Note: the PDK is modified. The flow below ran on ASAP7 with modified .lib files, in which the cells' delays, pin capacitances and power were randomly rescaled. The results are therefore not those of the original ASAP7. The other PDK files (.lef, .gds, wire RC) are unchanged.

--- config.mk ---
export PLATFORM = asap7
export DESIGN_NAME = pipe_stage_reg_flat
export DESIGN_NICKNAME = d
export VERILOG_FILES = /design/src/rtl/pipe_stage_reg_pkg.sv /design/src/rtl/pipe_stage_reg_if.sv /design/src/rtl/pipe_stage_reg.sv /design/src/flat_wrapper.sv
export SDC_FILE = /design/constraint.sdc
export NUM_CORES = 1
export LEC_CHECK = 0
export BUFFER_PORTS_ARGS = -buffer_cell BUFx2_ASAP7_75t_R
export CORE_UTILIZATION = 50
export CORNER = TC
export CTS_CLUSTER_DIAMETER = 15
export DETAILED_ROUTE_END_ITERATION = 7
export PLACE_DENSITY = 0.74
export SLEW_MARGIN = 20
export SYNTH_ARGS = -nofsm -noshare
export SYNTH_HDL_FRONTEND = slang
export SYNTH_SLANG_ARGS = --single-unit
export TC_NLDM_LIB_FILES = /design/modified/asap7sc7p5t_AO_RVT_TT_nldm_211120.lib /design/modified/asap7sc7p5t_INVBUF_RVT_TT_nldm_220122.lib /design/modified/asap7sc7p5t_OA_RVT_TT_nldm_211120.lib /design/modified/asap7sc7p5t_SIMPLE_RVT_TT_nldm_211120.lib /design/modified/asap7sc7p5t_SEQ_RVT_TT_nldm_220123.lib
export TNS_END_PERCENT = 1
--- constraint.sdc ---
# times in ps, capacitances in fF
create_clock -name clk -period 1010 [get_ports clk]
set_clock_uncertainty 15 [all_clocks]
set_input_delay 202 -clock clk [delete_from_list [all_inputs] [get_ports clk]]
set_output_delay 202 -clock clk [all_outputs]
set_load 1 [all_outputs]
--- src/rtl/pipe_stage_reg_pkg.sv ---
// Shared pipeline definitions: stage occupancy states, default stage widths
// and the bubble control value used by every inter-stage register.
package pipe_stage_reg_pkg;

  typedef enum logic [1:0] {
    EMPTY = 2'd0,
    HALF  = 2'd1,
    FULL  = 2'd2
  } stage_state_e;

  localparam int PIPE_DATA_W = 128;
  localparam int PIPE_CTRL_W = 12;
  localparam logic [PIPE_CTRL_W-1:0] PIPE_CTRL_BUBBLE = '0;

  // Saturating 8-bit accumulate used for discarded-beat statistics.
  function automatic logic [7:0] sat_add8(input logic [7:0] a, input logic [1:0] b);
    logic [8:0] s;
    s = {1'b0, a} + {7'b0, b};
    return s[8] ? 8'hFF : s[7:0];
  endfunction

endpackage

--- src/rtl/pipe_stage_reg_if.sv ---
// Valid/ready handshake bundle between a pipeline stage register and its
// upstream producer / downstream consumer.
interface pipe_stage_reg_if
  import pipe_stage_reg_pkg::*;
#(
  parameter int DATA_W = PIPE_DATA_W,
  parameter int CTRL_W = PIPE_CTRL_W
);
  logic              in_valid;
  logic              in_ready;
  logic [CTRL_W-1:0] in_ctrl;
  logic [DATA_W-1:0] in_data;
  logic              out_valid;
  logic              out_ready;
  logic [CTRL_W-1:0] out_ctrl;
  logic [DATA_W-1:0] out_data;

  // master: the environment around the stage (producer + consumer)
  modport master (
    output in_valid, in_ctrl, in_data, out_ready,
    input  in_ready, out_valid, out_ctrl, out_data
  );

  // slave: the stage register itself
  modport slave (
    input  in_valid, in_ctrl, in_data, out_ready,
    output in_ready, out_valid, out_ctrl, out_data
  );
endinterface

--- src/rtl/pipe_stage_reg.sv ---
// Two-entry elastic pipeline register (main + skid) with flush, bubble
// insertion on the control bundle and a saturating dropped-beat counter.
module pipe_stage_reg
  import pipe_stage_reg_pkg::*;
#(
  parameter int                DATA_W      = PIPE_DATA_W,
  parameter int                CTRL_W      = PIPE_CTRL_W,
  parameter logic [CTRL_W-1:0] CTRL_BUBBLE = CTRL_W'(PIPE_CTRL_BUBBLE)
) (
  input  logic              clk,
  input  logic              rst,
  input  logic              flush,
  pipe_stage_reg_if.slave   bus,
  output logic [1:0]        occupancy,
  output logic [7:0]        drop_cnt
);

  stage_state_e      state_q, state_d;
  logic [CTRL_W-1:0] main_ctrl_q, main_ctrl_d, skid_ctrl_q, skid_ctrl_d;
  logic [DATA_W-1:0] main_data_q, main_data_d, skid_data_q, skid_data_d;
  logic [7:0]        drop_q, drop_d;
  logic              ready_en_q;
  logic              push, pop;

  // in_ready comes purely from registers; ready_en_q keeps it low during reset.
  assign bus.in_ready  = ready_en_q && (state_q != FULL);
  assign bus.out_valid = (state_q != EMPTY);
  assign bus.out_ctrl  = bus.out_valid ? main_ctrl_q : CTRL_BUBBLE;
  assign bus.out_data  = main_data_q;
  assign occupancy     = 2'(state_q);
  assign drop_cnt      = drop_q;

  assign push = bus.in_valid & bus.in_ready;
  assign pop  = bus.out_valid & bus.out_ready;

  always_comb begin
    state_d     = state_q;
    main_ctrl_d = main_ctrl_q;
    main_data_d = main_data_q;
    skid_ctrl_d = skid_ctrl_q;
    skid_data_d = skid_data_q;
    drop_d      = drop_q;
    if (flush) begin
      state_d = EMPTY;
      drop_d  = sat_add8(drop_q, occupancy + {1'b0, push});
    end else begin
      case (state_q)
        EMPTY: begin
          if (push) begin
            state_d     = HALF;
            main_ctrl_d = bus.in_ctrl;
            main_data_d = bus.in_data;
          end
        end
        HALF: begin
          case ({push, pop})
            2'b10: begin
              state_d     = FULL;
              skid_ctrl_d = bus.in_ctrl;
              skid_data_d = bus.in_data;
            end
            2'b01: state_d = EMPTY;
            2'b11: begin
              main_ctrl_d = bus.in_ctrl;
              main_data_d = bus.in_data;
            end
            default: state_d = HALF;
          endcase
        end
        FULL: begin
          // Skid entry is older than anything still upstream, so it advances.
          if (pop) begin
            state_d     = HALF;
            main_ctrl_d = skid_ctrl_q;
            main_data_d = skid_data_q;
          end
        end
        default: state_d = EMPTY;
      endcase
    end
  end

  always_ff @(posedge clk or negedge rst) begin
    if (!rst) begin
      state_q     <= EMPTY;
      main_ctrl_q <= '0;
      main_data_q <= '0;
      skid_ctrl_q <= '0;
      skid_data_q <= '0;
      drop_q      <= '0;
      ready_en_q  <= 1'b0;
    end else begin
      state_q     <= state_d;
      main_ctrl_q <= main_ctrl_d;
      main_data_q <= main_data_d;
      skid_ctrl_q <= skid_ctrl_d;
      skid_data_q <= skid_data_d;
      drop_q      <= drop_d;
      ready_en_q  <= 1'b1;
    end
  end

endmodule

--- src/flat_wrapper.sv ---
// flat-port wrapper written by rule: the top's interface ports become plain ports
module pipe_stage_reg_flat import pipe_stage_reg_pkg::*;
#(
  parameter int                DATA_W      = PIPE_DATA_W,
  parameter int                CTRL_W      = PIPE_CTRL_W,
  parameter logic [CTRL_W-1:0] CTRL_BUBBLE = CTRL_W'(PIPE_CTRL_BUBBLE)
)
  (clk, rst, flush, occupancy, drop_cnt, bus_in_valid, bus_in_ctrl, bus_in_data, bus_out_ready, bus_in_ready, bus_out_valid, bus_out_ctrl, bus_out_data);
  pipe_stage_reg_if #(.DATA_W(DATA_W), .CTRL_W(CTRL_W)) bus_i ();
  input  logic clk;
  input  logic rst;
  input  logic flush;
  output logic [1:0] occupancy;
  output logic [7:0] drop_cnt;
  input wire logic [$bits(bus_i.in_valid)-1:0] bus_in_valid;
  input wire logic [$bits(bus_i.in_ctrl)-1:0] bus_in_ctrl;
  input wire logic [$bits(bus_i.in_data)-1:0] bus_in_data;
  input wire logic [$bits(bus_i.out_ready)-1:0] bus_out_ready;
  output wire logic [$bits(bus_i.in_ready)-1:0] bus_in_ready;
  output wire logic [$bits(bus_i.out_valid)-1:0] bus_out_valid;
  output wire logic [$bits(bus_i.out_ctrl)-1:0] bus_out_ctrl;
  output wire logic [$bits(bus_i.out_data)-1:0] bus_out_data;
  assign bus_i.in_valid = bus_in_valid;
  assign bus_i.in_ctrl = bus_in_ctrl;
  assign bus_i.in_data = bus_in_data;
  assign bus_i.out_ready = bus_out_ready;
  assign bus_in_ready = bus_i.in_ready;
  assign bus_out_valid = bus_i.out_valid;
  assign bus_out_ctrl = bus_i.out_ctrl;
  assign bus_out_data = bus_i.out_data;
  pipe_stage_reg #(.DATA_W(DATA_W), .CTRL_W(CTRL_W), .CTRL_BUBBLE(CTRL_BUBBLE)) u_core (.clk(clk), .rst(rst), .flush(flush), .bus(bus_i), .occupancy(occupancy), .drop_cnt(drop_cnt));
endmodule
--- asap7_excerpts/config.mk ---
# From asap7/config.mk (excerpt)
# A value set with ?= is a default, which the design's own settings replace.
export DONT_USE_CELLS          = *x1p*_ASAP7* *xp*_ASAP7*
export DONT_USE_CELLS          += SDF* ICG*
export IO_PLACER_H             ?= M4
export IO_PLACER_V             ?= M5
export MIN_ROUTING_LAYER       ?= M2
export MIN_CLK_ROUTING_LAYER   ?= M4
export MAX_ROUTING_LAYER       ?= M7
--- asap7_excerpts/tech.lef ---
# From asap7/lef/asap7_tech_1x_201209.lef (excerpt)
LAYER M1
  TYPE ROUTING ;
  DIRECTION VERTICAL ;
  PITCH 0.036 ;
  WIDTH 0.018 ;
END M1
LAYER M2
  TYPE ROUTING ;
  DIRECTION HORIZONTAL ;
  WIDTH 0.018 ;
  PITCH 0.045 0.036 ;
END M2
LAYER M3
  TYPE ROUTING ;
  DIRECTION VERTICAL ;
  PITCH 0.036 ;
  WIDTH 0.018 ;
END M3
LAYER M4
  TYPE ROUTING ;
  DIRECTION HORIZONTAL ;
  PITCH 0.048 ;
  WIDTH 0.024 ;
END M4
LAYER M5
  TYPE ROUTING ;
  DIRECTION VERTICAL ;
  PITCH 0.048 ;
  WIDTH 0.024 ;
END M5
LAYER M6
  TYPE ROUTING ;
  DIRECTION HORIZONTAL ;
  PITCH 0.064 ;
  WIDTH 0.032 ;
END M6
LAYER M7
  TYPE ROUTING ;
  DIRECTION VERTICAL ;
  PITCH 0.064 ;
  WIDTH 0.032 ;
  TYPE ROUTING ;
  DIRECTION VERTICAL ;
END M7
# From asap7/lef/asap7sc7p5t_28_R_1x_220121a.lef (excerpt)
SITE asap7sc7p5t
  CLASS CORE ;
  SIZE 0.054 BY 0.270 ;
END asap7sc7p5t
--- asap7_excerpts/setRC.tcl ---
# From asap7/setRC.tcl (excerpt)
# kohm/um and fF/um, for estimates until the routed wires are extracted.
set_layer_rc -layer M2 -resistance 4.62311E-02 -capacitance 1.84542E-01
set_layer_rc -layer M3 -resistance 3.63251E-02 -capacitance 1.53955E-01
set_layer_rc -layer M4 -resistance 2.03083E-02 -capacitance 1.89434E-01
set_layer_rc -layer M5 -resistance 1.93005E-02 -capacitance 1.71593E-01
set_layer_rc -layer M6 -resistance 1.18619E-02 -capacitance 1.76146E-01
set_layer_rc -layer M7 -resistance 1.25311E-02 -capacitance 1.47030E-01
set_wire_rc -signal -resistance 3.23151E-02 -capacitance 1.73323E-01
set_wire_rc -clock -resistance 5.13971E-02 -capacitance 1.44549E-01
--- asap7_excerpts/modified/cells.lib ---
/* modified .lib (not the original values) */
/* Excerpt of the modified library that the flow read. It holds, for a selection of cell families,
   the type with the most instances after synthesis (run 1). It also covers part of the worst setup
   path after synthesis (run 1). Some of that path's arcs have their delay table, with only the
   index points near the path's slews and loads. Where several tables fit an arc's edges, the
   slowest sets its delay; tables that set no delay on this path are left out. Further tables are
   examples, with their first few index points only. All files have the units and conditions of the
   first. Other cells, attributes and tables are omitted. */
/* /design/modified/asap7sc7p5t_AO_RVT_TT_nldm_211120.lib (modified) */
library (asap7sc7p5t_AO_RVT_TT_nldm_211120) {
  delay_model : table_lookup;
  capacitive_load_unit (1,ff);
  leakage_power_unit : "1pW";
  time_unit : "1ps";
  voltage_unit : "1V";
  nom_voltage : 0.7;
  lu_table_template (delay_template_7x7_x1) {
    variable_1 : input_net_transition;
    variable_2 : total_output_net_capacitance;
  }
  cell (AO21x1_ASAP7_75t_R) {
    area : 0.08748;
    leakage_power () {
      value : 145.6;
    }
    pin (Y) {
      direction : output;
      function : "(A1 * A2) + (B)";
    }
    pin (A1) {
      direction : input;
      capacitance : 0.589387;
    }
    pin (A2) {
      direction : input;
      capacitance : 0.604221;
    }
    pin (B) {
      direction : input;
      capacitance : 0.604981;
    }
  }
  cell (AOI21x1_ASAP7_75t_R) {
    area : 0.11664;
    pin (Y) {
      direction : output;
      function : "(!A1 * !B) + (!A2 * !B)";
      timing () {
        related_pin : "A1";
        timing_sense : negative_unate;
        timing_type : combinational;
        cell_rise (delay_template_7x7_x1) {
          index_1 ("10, 20");
          index_2 ("0.72, 1.44, 2.88");
          values ( \
            "15.5138, 19.7056, 27.8227", \
            "18.5925, 23.2508, 31.3829" \
          );
        }
      }
    }
    pin (A1) {
      direction : input;
      capacitance : 1.17927;
    }
    pin (A2) {
      direction : input;
      capacitance : 1.02109;
    }
    pin (B) {
      direction : input;
      capacitance : 1.20243;
    }
  }
  cell (AOI22x1_ASAP7_75t_R) {
    area : 0.1458;
    pin (Y) {
      direction : output;
      function : "(!A1 * !B1) + (!A1 * !B2) + (!A2 * !B1) + (!A2 * !B2)";
      timing () {
        related_pin : "B2";
        timing_sense : negative_unate;
        timing_type : combinational;
        when : "(!A1 * A2 * B1)";
        cell_rise (delay_template_7x7_x1) {
          index_1 ("10, 20");
          index_2 ("0.72, 1.44");
          values ( \
            "18.8899, 23.0122", \
            "22.3866, 26.6184" \
          );
        }
      }
    }
    pin (A1) {
      direction : input;
      capacitance : 1.13553;
    }
    pin (A2) {
      direction : input;
      capacitance : 1.2778;
    }
    pin (B1) {
      direction : input;
      capacitance : 1.0361;
    }
    pin (B2) {
      direction : input;
      capacitance : 1.18863;
    }
  }
}
/* /design/modified/asap7sc7p5t_INVBUF_RVT_TT_nldm_220122.lib (modified) */
library (asap7sc7p5t_INVBUF_RVT_TT_nldm_211120) {
  lu_table_template (delay_template_7x7_x1) {
    variable_1 : input_net_transition;
    variable_2 : total_output_net_capacitance;
  }
  cell (BUFx2_ASAP7_75t_R) {
    area : 0.0729;
    leakage_power () {
      value : 94.1339;
    }
    pin (Y) {
      direction : output;
      function : "A";
      timing () {
        related_pin : "A";
        timing_sense : positive_unate;
        timing_type : combinational;
        cell_rise (delay_template_7x7_x1) {
          index_1 ("5, 10");
          index_2 ("1.44, 2.88");
          values ( \
            "15.4252, 18.4452", \
            "17.0444, 20.001" \
          );
        }
      }
    }
    pin (A) {
      direction : input;
      capacitance : 0.523593;
    }
  }
  cell (INVx1_ASAP7_75t_R) {
    area : 0.04374;
    leakage_power () {
      value : 45.5313;
    }
    pin (Y) {
      direction : output;
      function : "!A";
      timing () {
        related_pin : "A";
        timing_sense : negative_unate;
        timing_type : combinational;
        cell_fall (delay_template_7x7_x1) {
          index_1 ("5, 10");
          index_2 ("1.44, 2.88, 5.76");
          values ( \
            "8.64811, 13.4704, 23.0964", \
            "10.4644, 15.2819, 24.8737" \
          );
        }
      }
    }
    pin (A) {
      direction : input;
      capacitance : 0.68812;
    }
  }
}
/* /design/modified/asap7sc7p5t_OA_RVT_TT_nldm_211120.lib (modified) */
library (asap7sc7p5t_OA_RVT_TT_nldm_211120) {
  lu_table_template (delay_template_7x7_x1) {
    variable_1 : input_net_transition;
    variable_2 : total_output_net_capacitance;
  }
  power_lut_template (power_template_7x7_x1) {
    variable_1 : input_transition_time;
    variable_2 : total_output_net_capacitance;
  }
  cell (OA21x2_ASAP7_75t_R) {
    area : 0.10206;
    leakage_power () {
      value : 112.028;
    }
    pin (Y) {
      direction : output;
      function : "(A1 * B) + (A2 * B)";
      timing () {
        related_pin : "A2";
        timing_sense : positive_unate;
        timing_type : combinational;
        cell_fall (delay_template_7x7_x1) {
          index_1 ("20, 40");
          index_2 ("1.44, 2.88, 5.76");
          values ( \
            "29.1113, 32.6784, 38.5911", \
            "35.3105, 38.8982, 44.8359" \
          );
        }
      }
      internal_power () {
        related_pin : "B";
        when : "(!A1 * A2)";
        rise_power (power_template_7x7_x1) {
          index_1 ("5, 10");
          index_2 ("1.44, 2.88");
          values ( \
            "0.183646, 0.192521", \
            "0.179731, 0.188338" \
          );
        }
      }
    }
    pin (A1) {
      direction : input;
      capacitance : 0.599059;
    }
    pin (A2) {
      direction : input;
      capacitance : 0.631682;
    }
    pin (B) {
      direction : input;
      capacitance : 0.618466;
    }
  }
}
/* /design/modified/asap7sc7p5t_SIMPLE_RVT_TT_nldm_211120.lib (modified) */
library (asap7sc7p5t_SIMPLE_RVT_TT_nldm_211120) {
  lu_table_template (delay_template_7x7_x1) {
    variable_1 : input_net_transition;
    variable_2 : total_output_net_capacitance;
  }
  power_lut_template (power_template_7x7_x1) {
    variable_1 : input_transition_time;
    variable_2 : total_output_net_capacitance;
  }
  cell (AND3x1_ASAP7_75t_R) {
    area : 0.08748;
    leakage_power () {
      value : 85.646;
    }
    pin (Y) {
      direction : output;
      function : "(A * B * C)";
      timing () {
        related_pin : "A";
        timing_sense : positive_unate;
        timing_type : combinational;
        cell_rise (delay_template_7x7_x1) {
          index_1 ("5, 10, 20");
          index_2 ("0.72, 1.44, 2.88");
          values ( \
            "19.0558, 22.3465, 27.9742", \
            "20.1831, 23.515, 29.078", \
            "22.6766, 25.9127, 31.5305" \
          );
        }
      }
      internal_power () {
        related_pin : "C";
        rise_power (power_template_7x7_x1) {
          index_1 ("5, 10");
          index_2 ("0.72, 1.44, 2.88");
          values ( \
            "0.0807658, 0.084289, 0.0880757", \
            "0.0781099, 0.0814716, 0.085281" \
          );
        }
      }
    }
    pin (A) {
      direction : input;
      capacitance : 0.725399;
    }
    pin (B) {
      direction : input;
      capacitance : 0.680208;
    }
    pin (C) {
      direction : input;
      capacitance : 0.679317;
    }
  }
  cell (FAx1_ASAP7_75t_R) {
    area : 0.20412;
    leakage_power () {
      value : 239.774;
    }
    pin (CON) {
      direction : output;
      function : "(!A * !B) + (!A * !CI) + (!B * !CI)";
      timing () {
        related_pin : "CI";
        timing_sense : negative_unate;
        timing_type : combinational;
        when : "(A * !B)";
        cell_fall (delay_template_7x7_x1) {
          index_1 ("20, 40, 80");
          index_2 ("1.44, 2.88, 5.76");
          values ( \
            "27.8389, 38.0281, 57.8896", \
            "35.6147, 45.7966, 65.8976", \
            "46.4981, 60.0643, 82.2982" \
          );
        }
      }
    }
    pin (SN) {
      direction : output;
      function : "(A * B * !CI) + (A * !B * CI) + (!A * B * CI) + (!A * !B * !CI)";
    }
    pin (A) {
      direction : input;
      capacitance : 1.75388;
    }
    pin (B) {
      direction : input;
      capacitance : 1.91684;
    }
    pin (CI) {
      direction : input;
      capacitance : 1.43468;
    }
  }
  cell (NAND2x1_ASAP7_75t_R) {
    area : 0.08748;
    leakage_power () {
      value : 102.184;
    }
    pin (Y) {
      direction : output;
      function : "(!A) + (!B)";
      timing () {
        related_pin : "A";
        timing_sense : negative_unate;
        timing_type : combinational;
        cell_rise (delay_template_7x7_x1) {
          index_1 ("5, 10, 20");
          index_2 ("0.72, 1.44, 2.88");
          values ( \
            "12.1412, 15.6093, 22.3737", \
            "14.1482, 17.7302, 24.472", \
            "18.4283, 21.9428, 28.7681" \
          );
        }
      }
    }
    pin (A) {
      direction : input;
      capacitance : 1.38626;
    }
    pin (B) {
      direction : input;
      capacitance : 1.38646;
    }
  }
  cell (NOR2x1_ASAP7_75t_R) {
    area : 0.08748;
    leakage_power () {
      value : 68.1121;
    }
    pin (Y) {
      direction : output;
      function : "(!A * !B)";
      timing () {
        related_pin : "A";
        timing_sense : negative_unate;
        timing_type : combinational;
        cell_rise (delay_template_7x7_x1) {
          index_1 ("5, 10");
          index_2 ("0.72, 1.44, 2.88");
          values ( \
            "13.4844, 17.5607, 25.5911", \
            "15.669, 19.7775, 27.8496" \
          );
        }
      }
    }
    pin (A) {
      direction : input;
      capacitance : 1.41192;
    }
    pin (B) {
      direction : input;
      capacitance : 1.43422;
    }
  }
  cell (OR3x1_ASAP7_75t_R) {
    area : 0.08748;
    leakage_power () {
      value : 119.532;
    }
    pin (Y) {
      direction : output;
      function : "(A) + (B) + (C)";
    }
    pin (A) {
      direction : input;
      capacitance : 0.621084;
    }
    pin (B) {
      direction : input;
      capacitance : 0.580715;
    }
    pin (C) {
      direction : input;
      capacitance : 0.581015;
    }
  }
  cell (OR5x1_ASAP7_75t_R) {
    area : 0.11664;
    pin (Y) {
      direction : output;
      function : "(A) + (B) + (C) + (D) + (E)";
      timing () {
        related_pin : "E";
        timing_sense : positive_unate;
        timing_type : combinational;
        cell_fall (delay_template_7x7_x1) {
          index_1 ("20, 40, 80");
          index_2 ("0.72, 1.44");
          values ( \
            "45.9941, 50.2939", \
            "49.0631, 53.3759", \
            "53.668, 58.0606" \
          );
        }
      }
    }
    pin (A) {
      direction : input;
      capacitance : 0.542494;
    }
    pin (B) {
      direction : input;
      capacitance : 0.49315;
    }
    pin (C) {
      direction : input;
      capacitance : 0.491406;
    }
    pin (D) {
      direction : input;
      capacitance : 0.492068;
    }
    pin (E) {
      direction : input;
      capacitance : 0.531241;
    }
  }
  cell (TIEHIx1_ASAP7_75t_R) {
    area : 0.04374;
    leakage_power () {
      value : 0.859296;
    }
    pin (H) {
      direction : output;
      function : "1";
    }
  }
  cell (XNOR2x2_ASAP7_75t_R) {
    area : 0.16038;
    leakage_power () {
      value : 250.729;
    }
    pin (Y) {
      direction : output;
      function : "(A * B) + (!A * !B)";
      timing () {
        related_pin : "A";
        timing_sense : positive_unate;
        timing_type : combinational;
        when : "B";
        cell_rise (delay_template_7x7_x1) {
          index_1 ("5, 10, 20");
          index_2 ("1.44, 2.88");
          values ( \
            "21.0035, 24.5481", \
            "22.1109, 25.655", \
            "24.2671, 27.7996" \
          );
        }
      }
    }
    pin (A) {
      direction : input;
      capacitance : 0.924022;
    }
    pin (B) {
      direction : input;
      capacitance : 0.893331;
    }
  }
}
/* /design/modified/asap7sc7p5t_SEQ_RVT_TT_nldm_220123.lib (modified) */
library (asap7sc7p5t_SEQ_RVT_TT_nldm_220123) {
  lu_table_template (delay_template_7x7) {
    variable_1 : input_net_transition;
    variable_2 : total_output_net_capacitance;
  }
  power_lut_template (passive_power_template_7x1) {
    variable_1 : input_transition_time;
  }
  cell (DFFASRHQNx1_ASAP7_75t_R) {
    area : 0.37908;
    leakage_power () {
      value : 357.808;
    }
    pin (QN) {
      direction : output;
      function : "IQN";
      timing () {
        related_pin : "CLK";
        timing_sense : non_unate;
        timing_type : rising_edge;
        cell_rise (delay_template_7x7) {
          index_1 ("5, 10");
          index_2 ("0.72, 1.44, 2.88");
          values ( \
            "43.5931, 48.0017, 55.2514", \
            "45.0591, 49.4663, 56.7208" \
          );
        }
      }
    }
    pin (CLK) {
      direction : input;
      capacitance : 0.435125;
      internal_power () {
        when : "(!D * !RESETN * !SETN * !QN)";
        rise_power (passive_power_template_7x1) {
          index_1 ("5, 10");
          values ( \
            "0.19492, 0.192799" \
          );
        }
      }
    }
    pin (D) {
      direction : input;
      capacitance : 0.527978;
    }
    pin (RESETN) {
      direction : input;
      capacitance : 0.695403;
    }
    pin (SETN) {
      direction : input;
      capacitance : 1.01468;
    }
    ff (IQN,IQNN) {
      clear : "!SETN";
      clocked_on : "CLK";
      next_state : "!D";
      preset : "!RESETN";
    }
  }
}
Results with the modified .lib:
; Word level (Yosys, flattened, before mapping)
; Cells that the tools add are included.
[word_totals]
register_bits = 291
latchBits = 0
mem_bits_rw = 0
mem_bits_ro = 0
input_bits = 145
out_inout_bits = 152
memories = 0
[op_classes]
add_sub_neg = 2
multipliers = 0
n_div = 0
order_cmp = 0
eq_ne = 12
shift = 0
mux = 15
n_bitwise = 3
reduce_logical = 7
[ops]
columns = cell, n
row1 = $mux W128, 3
row2 = $pmux W128 S3, 1
row3 = $mux W12, 4
row4 = $pmux W12 S3, 1
row5 = $pmux W2 S3, 2
row6 = $add A8 B2 Y9, 1
row7 = $mux W8, 1
row8 = $eq A2 B2 Y1 const B, 3
row9 = $mux W2, 3
row10 = $ne A3 B2 Y1 const B, 2
row11 = $reduce_and A3 Y1, 2
row12 = $reduce_and A5 Y1, 1
row13 = $eq A2 B1 Y1 const B, 2
row14 = $ne A2 B1 Y1 const B, 2
row15 = $ne A2 B2 Y1 const B, 2
row16 = $ne A3 B3 Y1 const B, 1
row17 = $reduce_bool A3 Y1, 1
row18 = $add A2 B1 Y2, 1
row19 = $and A1 B1 Y1, 2
row20 = $logic_not A2 Y1, 1
row21 = $reduce_bool A2 Y1, 1
row22 = $logic_and A1 B1 Y1, 1
row23 = $not A1 Y1, 1

; Depth between registers and ports, before layout
; Gate-level depths: netlist (run 1).
[logic_depth]
word_depth = 7
ltp_mapped = 10
ltp_nobuf = 8

; Least setup slack after synthesis (run 1)
; Ideal clock, no wire load.
[synth_timing]
kind = input to register
start = input bus_in_valid
end = register u_core.drop_q[0], in the netlist u_core.drop_cnt[0]
setup_time_ps = 21.6
t_arrival_ps = 466.3
t_required_ps = 973.4
setup_slack_ps = 507.1
stages = 8
n_path_buf = 0
cell_sequence = INVx1 -> OR3x1 -> AOI21x1 -> FAx1 -> OR5x1 -> OR3x1 -> OA21x2 -> AOI22x1
[synth_between]
elab_chain_len = 4
[synth_rtl]
columns = element, line
row1 = from (decl), flat_wrapper.sv:15  ; input wire logic [$bits(bus_i.in_valid)-1:0] bus_in_valid;
row2 = $and A1 B1 Y1, pipe_stage_reg.sv:33  ; assign push = bus.in_valid & bus.in_ready;
row3 = $add A2 B1 Y2, pipe_stage_reg.sv:45  ; drop_d = sat_add8(drop_q, occupancy + {1'b0, push});
row4 = $add A8 B2 Y9, pipe_stage_reg_pkg.sv:18  ; s = {1'b0, a} + {7'b0, b};
row5 = $mux W8, pipe_stage_reg_pkg.sv:19  ; return s[8] ? 8'hFF : s[7:0];
row6 = to (signal assigned), pipe_stage_reg.sv:98  ; drop_q <= drop_d;
row7 = to (decl), pipe_stage_reg.sv:21  ; logic [7:0] drop_q, drop_d;
; Every way passes these cells.
; A chain may end at the register's enable or synchronous reset.

; Worst setup path after layout (run 1)
[layout_timing]
start = register u_core.state_q[0], in the netlist u_core.occupancy[0]
end = output bus_out_ctrl[6]
[layout_between]
elab_chain_len = 2
[layout_rtl]
columns = element, line
row1 = from (decl), pipe_stage_reg.sv:18  ; stage_state_e state_q, state_d;
row2 = from (signal assigned), pipe_stage_reg.sv:93  ; state_q <= state_d;
row3 = $reduce_bool A2 Y1, pipe_stage_reg.sv:27  ; assign bus.out_valid = (state_q != EMPTY);
row4 = $mux W12, pipe_stage_reg.sv:28  ; assign bus.out_ctrl = bus.out_valid ? main_ctrl_q : CTRL_BUBBLE;
row5 = to (decl), flat_wrapper.sv:21  ; output wire logic [$bits(bus_i.out_ctrl)-1:0] bus_out_ctrl;
; Every way passes these cells.

; Cells and area after synthesis (run 1), for the excerpt's cell types
[synth_cells_by_type]
columns = cell_type, n, area_um2
row1 = INVx1, 294, 12.860
row2 = DFFASRHQNx1, 291, 110.312
row3 = AND3x1, 280, 24.494
row4 = OA21x2, 144, 14.697
row5 = AO21x1, 144, 12.597
row6 = BUFx2, 105, 7.654
row7 = OR3x1, 8, 0.700
row8 = AOI21x1, 5, 0.583
row9 = NAND2x1, 5, 0.437
row10 = NOR2x1, 3, 0.262
row11 = AOI22x1, 2, 0.292
row12 = OR5x1, 2, 0.233
row13 = FAx1, 1, 0.204
row14 = XNOR2x2, 1, 0.160
row15 = TIEHIx1, 1, 0.044
row16 = other types (15), 202, 26.448
row17 = all cells, 1488, 211.979

; Cell delays on the worst setup path before layout (run 1)
; Ideal clock, no wire load.
[synth_launch]
kind = input to register
input_arrival_ps = 202.0
[synth_path_arcs]
columns = cell_type, pins, edges, input_transition_ps, fanout, output_load_fF, cell_delay_ps, t_out_ps
row1 = INVx1, A -> Y, rise -> fall, 0.0, 5, 3.26, 12.9, 214.9
row2 = OR3x1, B -> Y, fall -> fall, 23.9, 2, 1.76, 34.9, 249.9
row3 = AOI21x1, A1 -> Y, fall -> rise, 18.5, 2, 2.57, 29.1, 278.9
row4 = FAx1, CI -> CON, rise -> fall, 46.3, 4, 2.74, 47.0, 325.9
row5 = OR5x1, E -> Y, fall -> fall, 61.7, 2, 1.27, 54.9, 380.8
row6 = OR3x1, C -> Y, fall -> fall, 19.7, 3, 2.65, 37.7, 418.5
row7 = OA21x2, A2 -> Y, fall -> fall, 23.5, 1, 1.19, 29.6, 448.1
row8 = AOI22x1, B2 -> Y, fall -> rise, 11.3, 1, 0.53, 18.2, 466.3
[synth_capture]
t_arrival_ps = 466.3
t_required_ps = 973.4
setup_slack_ps = 507.1

Results with the modified .lib:
==> metrics, run 1 <==
run status=complete, but fails checks; failing checks=slew limit; core area=416 um^2; die extent in y=22.6 um; accumulated negative setup slack=0 ps; Post-Route WL=5320 um; Worst-Skew Late Latency=88 ps; Syn-to-layout area delta=18.3%; global-route wire length before repair=8160 um; Placer Congestion=0.568; total standard cell area after synthesis=212 um^2; switching share of power=34.3%; share of power burned in combinational logic=28.4%; largest buffer count on any clock path=3; most area-consuming cells after synthesis=DFFASRHQNx1, AND3x1, AO221x1, OA21x2, INVx1; final worst path period need=643 ps; Internal=0.000500 W; Slowest cell on crit path=NAND2x1; number of top-level pins=297; Top delay family on crit path=simple AND/OR/NAND/NOR gates; share of flip-flops with an asynchronous set or reset=100%; setup repair bufs after CTS=0; vias=16,700; placed cell count=2,099; Clock Sinks=291; Seq cells post-synth=291; TritonCTS clock tree=done; biggest area consumer among synthesized cells=DFFASRHQNx1; Port Buf Inserts=296; worst-case headroom to the max-slew limit=-59.1%; standard-cell rows=75; WL M4=945 um; ANT cells=0; per-cell via count in the routed design=7.72; fraction of layout cells with a size suffix above 1=27.0%; Pins Over Slew Limit=96; number of logic stages on the critical path including buffering=4; number of gates resized after CTS=0; LEAKAGE=167 nW; RSZ-0062 raised after global routing=false; Tcrit/Tclk final=63.7%; register area share after synthesis=52.0%; violation count after the first detailed-routing iteration=742; number of buffers inserted by hold repair at cts=0; Max Fanout on Critical Path=141; Die X=22.6 um; area fraction of the dominant cell type after synthesis=52.0%; Congestion Overflow GR=0; via count of the first global-routing pass=15,200; routed length per instance=2.46 um; Clock Root Buffer=BUFx4; final number of hold-violating endpoints=0; endpoint of the worst register-to-register path=u_core.drop_cnt[0]; switching power=0.000262 W; worst reg2reg startpoint=u_core.occupancy[0]; transition time at the pin with the least slew margin=509 ps; drt pass-1 iters=6; number of buffers added by the clock tree synthesis step=36; top_reg_cell synth=DFFASRHQNx1; cells traversed along the worst timing path=BUFx6f > NAND2x1 > AND2x2 > BUFx2; Hold Crit Endpoint=u_core.drop_cnt[1]; FF-to-FF setup slack=431 ps; kind of end point of the critical path=output pin; H-tree levels=2; average cell area after synthesis=0.142 um^2; highest metal used=M5; count of unique library cells instantiated by Yosys=30; final cell count without fillers=2,163; peak supply drop=0.00114 V; count of final setup violators=0; CP Data Required Time=793 ps; beginning of the worst hold path=u_core.drop_cnt[1]; Maximum Capacitance Violations=0; Initial Utilization=51.0%; final routed DRC violation total=0; DP Wirelength=3100 um; remaining antenna violation count=0; Post-synth top cells=INVx1, DFFASRHQNx1, AND3x1; fraction of power consumed by sequential logic=38.5%; arrival time reported for the critical path endpoint=426 ps; synthesized netlist cell count=1,488; total track usage=12.3%; Die ar.=510 um^2; net count of the finished layout=2,134; power share of the clock group=33.1%; P per Cell Area=3040 nW/um^2; count of yosys warnings during synthesis=1; type of the tightest min-delay check=reg2reg; leading cell type by number of instances after synthesis=INVx1; M2 Routed Length=1650 um; clock-pin slew reported for the worst setup and hold paths after clock tree synthesis=15 ps; Fmax achieved=1550 MHz; critical path start-end classification=reg2out; critical path launch point type=register; Worst path max stage delay=126 ps; wire length on M3=2510 um; maximum number of pins on one net before global-route repair=142; R2R depth=9; number of stages on the worst hold path=1; Buf/Inv on CP=2
through the flow:
step	worst slack (ps)	utilization, %	total power [W]	area (um^2)	hold slack [ps]
after global routing	336	60.4	0.000791	251	44.8
after global placement	400	58.1	0.000510	241	41.6
after detailed placement	397	58.1	0.000512	241	43.2
final	367	60.4	0.000762	251	42.6
after CTS	350	60.3	0.000764	250	43.1
after floorplan	507	-	0.000439	225	39.5
kinds of logic after synthesis:
logic type,after synthesis,share of synthesized area [%]
AO/OA/AOI/OAI,438,23.1
XOR/XNOR,1,0.0757
adder cells (fa/ha/maj),1,0.0963
buffers and inverters,436,11.4
flip-flops,291,52.0
other,1,0.0206
AND/OR/NAND/NOR,320,13.3
final cells by class:
type / count / area (um^2)
Clock buffer: 61 / 8.78
Clock inverter: 2 / 0.146
Fill cell: 2249 / 165
Inverter: 296 / 13.0
Multi-Input combinational cell: 760 / 77.5
Sequential cell: 291 / 110
Tap cell: 150 / 4.37
Tie cell: 292 / 12.8
Timing Repair Buffer: 311 / 23.9
cells in the final DEF (no fill, tap or decap), types with 2 or more instances in the layout:
| cell type | instances |
|---|---|
| AND2x2 | 15 |
| AND3x1 | 280 |
| AO21x1 | 144 |
| AO221x1 | 139 |
| AOI21x1 | 5 |
| AOI22x1 | 2 |
| BUFx2 | 310 |
| BUFx3 | 5 |
| BUFx4 | 5 |
| BUFx6f | 9 |
| BUFx8 | 41 |
| DFFASRHQNx1 | 291 |
| INVx1 | 293 |
| INVx3 | 3 |
| NAND2x1 | 5 |
| NOR2x1 | 3 |
| OA21x2 | 144 |
| OAI21x1 | 3 |
| OR2x2 | 2 |
| OR3x1 | 8 |
| OR5x1 | 2 |
| TIEHIx1 | 292 |
metal layers:
layer	GRT usage, %	vias to the layer above
M7	0	-
M6	0	0
M5	2.92	0
M4	4.28	211
M3	24.3	1823
M2	29.4	8900
M1	-	5775
registers in the layout, summed over array words and instances (netlist names):
register	flops
u_core.bus.out_data	128
u_core.drop_cnt	8
u_core.main_ctrl_q	12
u_core.occupancy	2
u_core.ready_en_q	1
u_core.skid_ctrl_q	12
u_core.skid_data_q	128
power by group through the flow:
stage | clock [W] | combinational [W] | sequential (W)
floorplan | 0 | 0.000144 | 0.000294
global placement | 0 | 0.000213 | 0.000297
detailed placement | 0 | 0.000215 | 0.000298
CTS | 0.000254 | 0.000216 | 0.000294
global route | 0.000266 | 0.000229 | 0.000297
finish | 0.000252 | 0.000216 | 0.000294
how the worst max path moves through the flow:
stage / start / to / slack (ps)
after global placement: bus_out_ready / u_core.bus.out_data[61] / 400
final: u_core.occupancy[0] / bus_out_ctrl[6] / 367
after global routing: u_core.occupancy[0] / bus_out_ctrl[8] / 336
after floorplan: bus_in_valid / u_core.drop_cnt[0] / 507
after detailed placement: bus_out_ready / u_core.bus.out_data[47] / 397
after CTS: u_core.occupancy[0] / bus_out_ctrl[7] / 350
No activity file was read; power rests on OpenSTA's default activity.
==> inputs of run 2 (changes only) <==
==> constraint.sdc (replaced) <==
# times in ps, capacitances in fF
create_clock -name clk -period 620 [get_ports clk]
set_clock_uncertainty 15 [all_clocks]
set_input_delay 124 -clock clk [delete_from_list [all_inputs] [get_ports clk]]
set_output_delay 124 -clock clk [all_outputs]
set_load 1 [all_outputs]
Results with the modified .lib:
==> run 2 against run 1 <==
  * The run still ends with slew limit unresolved
  * Final area is 0.47% higher
  * Flip-flop and latch count stayed put
  * Setup slack worse by 240 ps
  * Cell count is 0.28% higher
  * Register-to-register slack worse by 300 ps
  * Routed wire length is 0.45% lower
  * Count of clock-buffer cells in the layout is 2 lower
  * Critical endpoint is now occupancy[1]
  * Largest cell class unchanged
  * Largest power group unchanged
==> metrics, run 2 (same netlist as run 1, synthesis figures left out) <==
final routed DRC violation total=0 (unchanged); final worst path period need=494 ps; critical path launch point type=register; M2 Routed Length=1720 um (+4.3%); number of top-level pins=297 (unchanged); Tcrit/Tclk final=79.7%; critical path start-end classification=reg2out; total track usage=12.3% (-0.089 points); most common cell after layout, fill and taps aside=BUFx2; vias=16,600 (-0.63%); net count of the finished layout=2,140 (+0.28%); number of logic stages on the critical path including buffering=3 (-1); placed cell count=2,104 (+0.24%); Congestion Overflow GR=0 (unchanged); Setup crit start=u_core.occupancy[1]; accumulated negative setup slack=0 ps (unchanged); Port Buf Inserts=296 (unchanged); Clock Sinks=291 (unchanged); transition time at the pin with the least slew margin=445 ps (-64.2 ps); largest buffer count on any clock path=3 (unchanged); per-cell via count in the routed design=7.65 (-0.91%); Maximum Capacitance Violations=0 (unchanged); number of gates resized after CTS=0 (unchanged); Post-Route WL=5290 um (-0.45%); run status=complete, but fails checks; Die X=22.6 um (unchanged); WL M4=856 um (-9.4%); Max Fanout on Critical Path=125 (-11%); Fmax achieved=2020 MHz; RSZ-0062 raised after global routing=false; Pins Over Slew Limit=69 (-28%); Syn-to-layout area delta=18.9%; violation count after the first detailed-routing iteration=791 (+6.6%); CP Data Required Time=481 ps (-312 ps); count of final setup violators=0 (unchanged); global-route wire length before repair=8130 um (-0.31%); utilization of the core after routing=60.6% (+0.28 points); via count of the first global-routing pass=15,000 (-1.2%); Slowest cell on crit path=DFFASRHQNx1; maximum number of pins on one net before global-route repair=142 (unchanged); TritonCTS clock tree=done; remaining antenna violation count=0 (unchanged); cells traversed along the worst timing path=INVx4 > BUFx6f > BUFx2; peak supply drop=0.00177 V (+55%); number of buffers added by the clock tree synthesis step=36 (unchanged); fraction of layout cells with a size suffix above 1=27.2% (+0.22 points); ANT cells=0 (unchanged); total power=0.00125 W (+64%); kind of end point of the critical path=output pin; H-tree levels=2 (unchanged); standard-cell rows=75 (unchanged); die extent in y=22.6 um (unchanged); core area=416 um^2 (unchanged); setup repair bufs after CTS=0 (unchanged); arrival time reported for the critical path endpoint=355 ps (-71 ps); top library cells by usage in the layout, fill and taps aside=BUFx2, INVx1, TIEHIx1, DFFASRHQNx1, AND3x1; drt pass-1 iters=5 (-1); Initial Utilization=51.0% (unchanged); Worst path max stage delay=76 ps (-50 ps); routed length per instance=2.44 um (-0.73%); Placer Congestion=0.559 (-1.6%); R2R depth=6 (-3); P per Cell Area=4950 nW/um^2 (+63%); Top delay family on crit path=buffers and inverters; final number of hold-violating endpoints=0 (unchanged); number of buffers inserted by hold repair at cts=0 (unchanged); Die ar.=510 um^2 (unchanged); type of the tightest min-delay check=in2async; Worst-Skew Late Latency=86 ps (-2 ps); Buf/Inv on CP=3 (+1); worst-case headroom to the max-slew limit=-39.0% (+20 points); DP Wirelength=3140 um (+1.4%); failing checks=slew limit; Clock Root Buffer=BUFx4; clock-pin slew reported for the worst setup and hold paths after clock tree synthesis=14 ps (about the same); worst reg2reg startpoint=u_core.occupancy[0]; wire length on M3=2490 um (-0.56%); LEAKAGE=169 nW (+1.3%); final cell count without fillers=2,169 (+0.28%)
[run 2: cell count changes in the layout (fill, tap and decap cells not counted), sizes merged]
cell	previous run	this run
BUF	372	376
INV	298	300
[run 2: area by class of cell]
cell class              count  area, um^2
fillers                  2212         164
tie cells                 292        12.8
clock buffers              59        8.84
multi-input cells         760        77.5
flip-flops and latches    291         110
repair buffers            317        24.9
inverters                 296        13.0
clock inverters             4       0.277
well taps                 150        4.37
[run 2: worst paths after layout]
kind | end | slack (ps)
hold / removal | u_core.bus.out_data[39] | 30
max in group asynchronous | u_core.bus.out_data[84] | 415
hold reg to reg | u_core.drop_cnt[1] | 44
setup / recovery | occupancy[1] | 126
min in group clk | u_core.drop_cnt[1] | 44
setup reg to reg | u_core.bus.out_data[82] | 134
[run 2: per-layer routing]
layer | GRT usage (%) | vias to the layer above | share of wire [%]
M7 | 0 | - | 0
M6 | 0 | 0 | 0
M5 | 3.49 | 0 | 4.1
M4 | 3.55 | 239 | 16
M3 | 23.8 | 1737 | 47
M2 | 29.7 | 8840 | 33
M1 | - | 5787 | -
[run 2: per-stage QoR]
stage	hold slack, ps	instance area (um^2)	setup slack, ps
after floorplan	39.5	225	194
after global placement	41.9	242	142
after detailed placement	42.5	242	143
after CTS	40.4	251	117
after global routing	29.3	252	118
final	30.2	252	126
[run 2: worst register-to-register path, stage delays in order (launching register included)]
cell and delay (ps):
DFFASRHQNx1 90, NOR2x2 52, OR5x1 54, BUFx6f 41
NAND2x2 83, BUFx6f 36, OA21x2 97
[run 2: power by group]
| part | leakage [nW] | internal [W] | total [W] | switching (W) |
|---|---|---|---|---|
| combinational | 99.4 | 0.000159 | 0.000353 | 0.000194 |
| clock | 8.26 | 0.000224 | 0.000417 | 0.000193 |
| sequential | 61.8 | 0.000438 | 0.000479 | 0.0000407 |
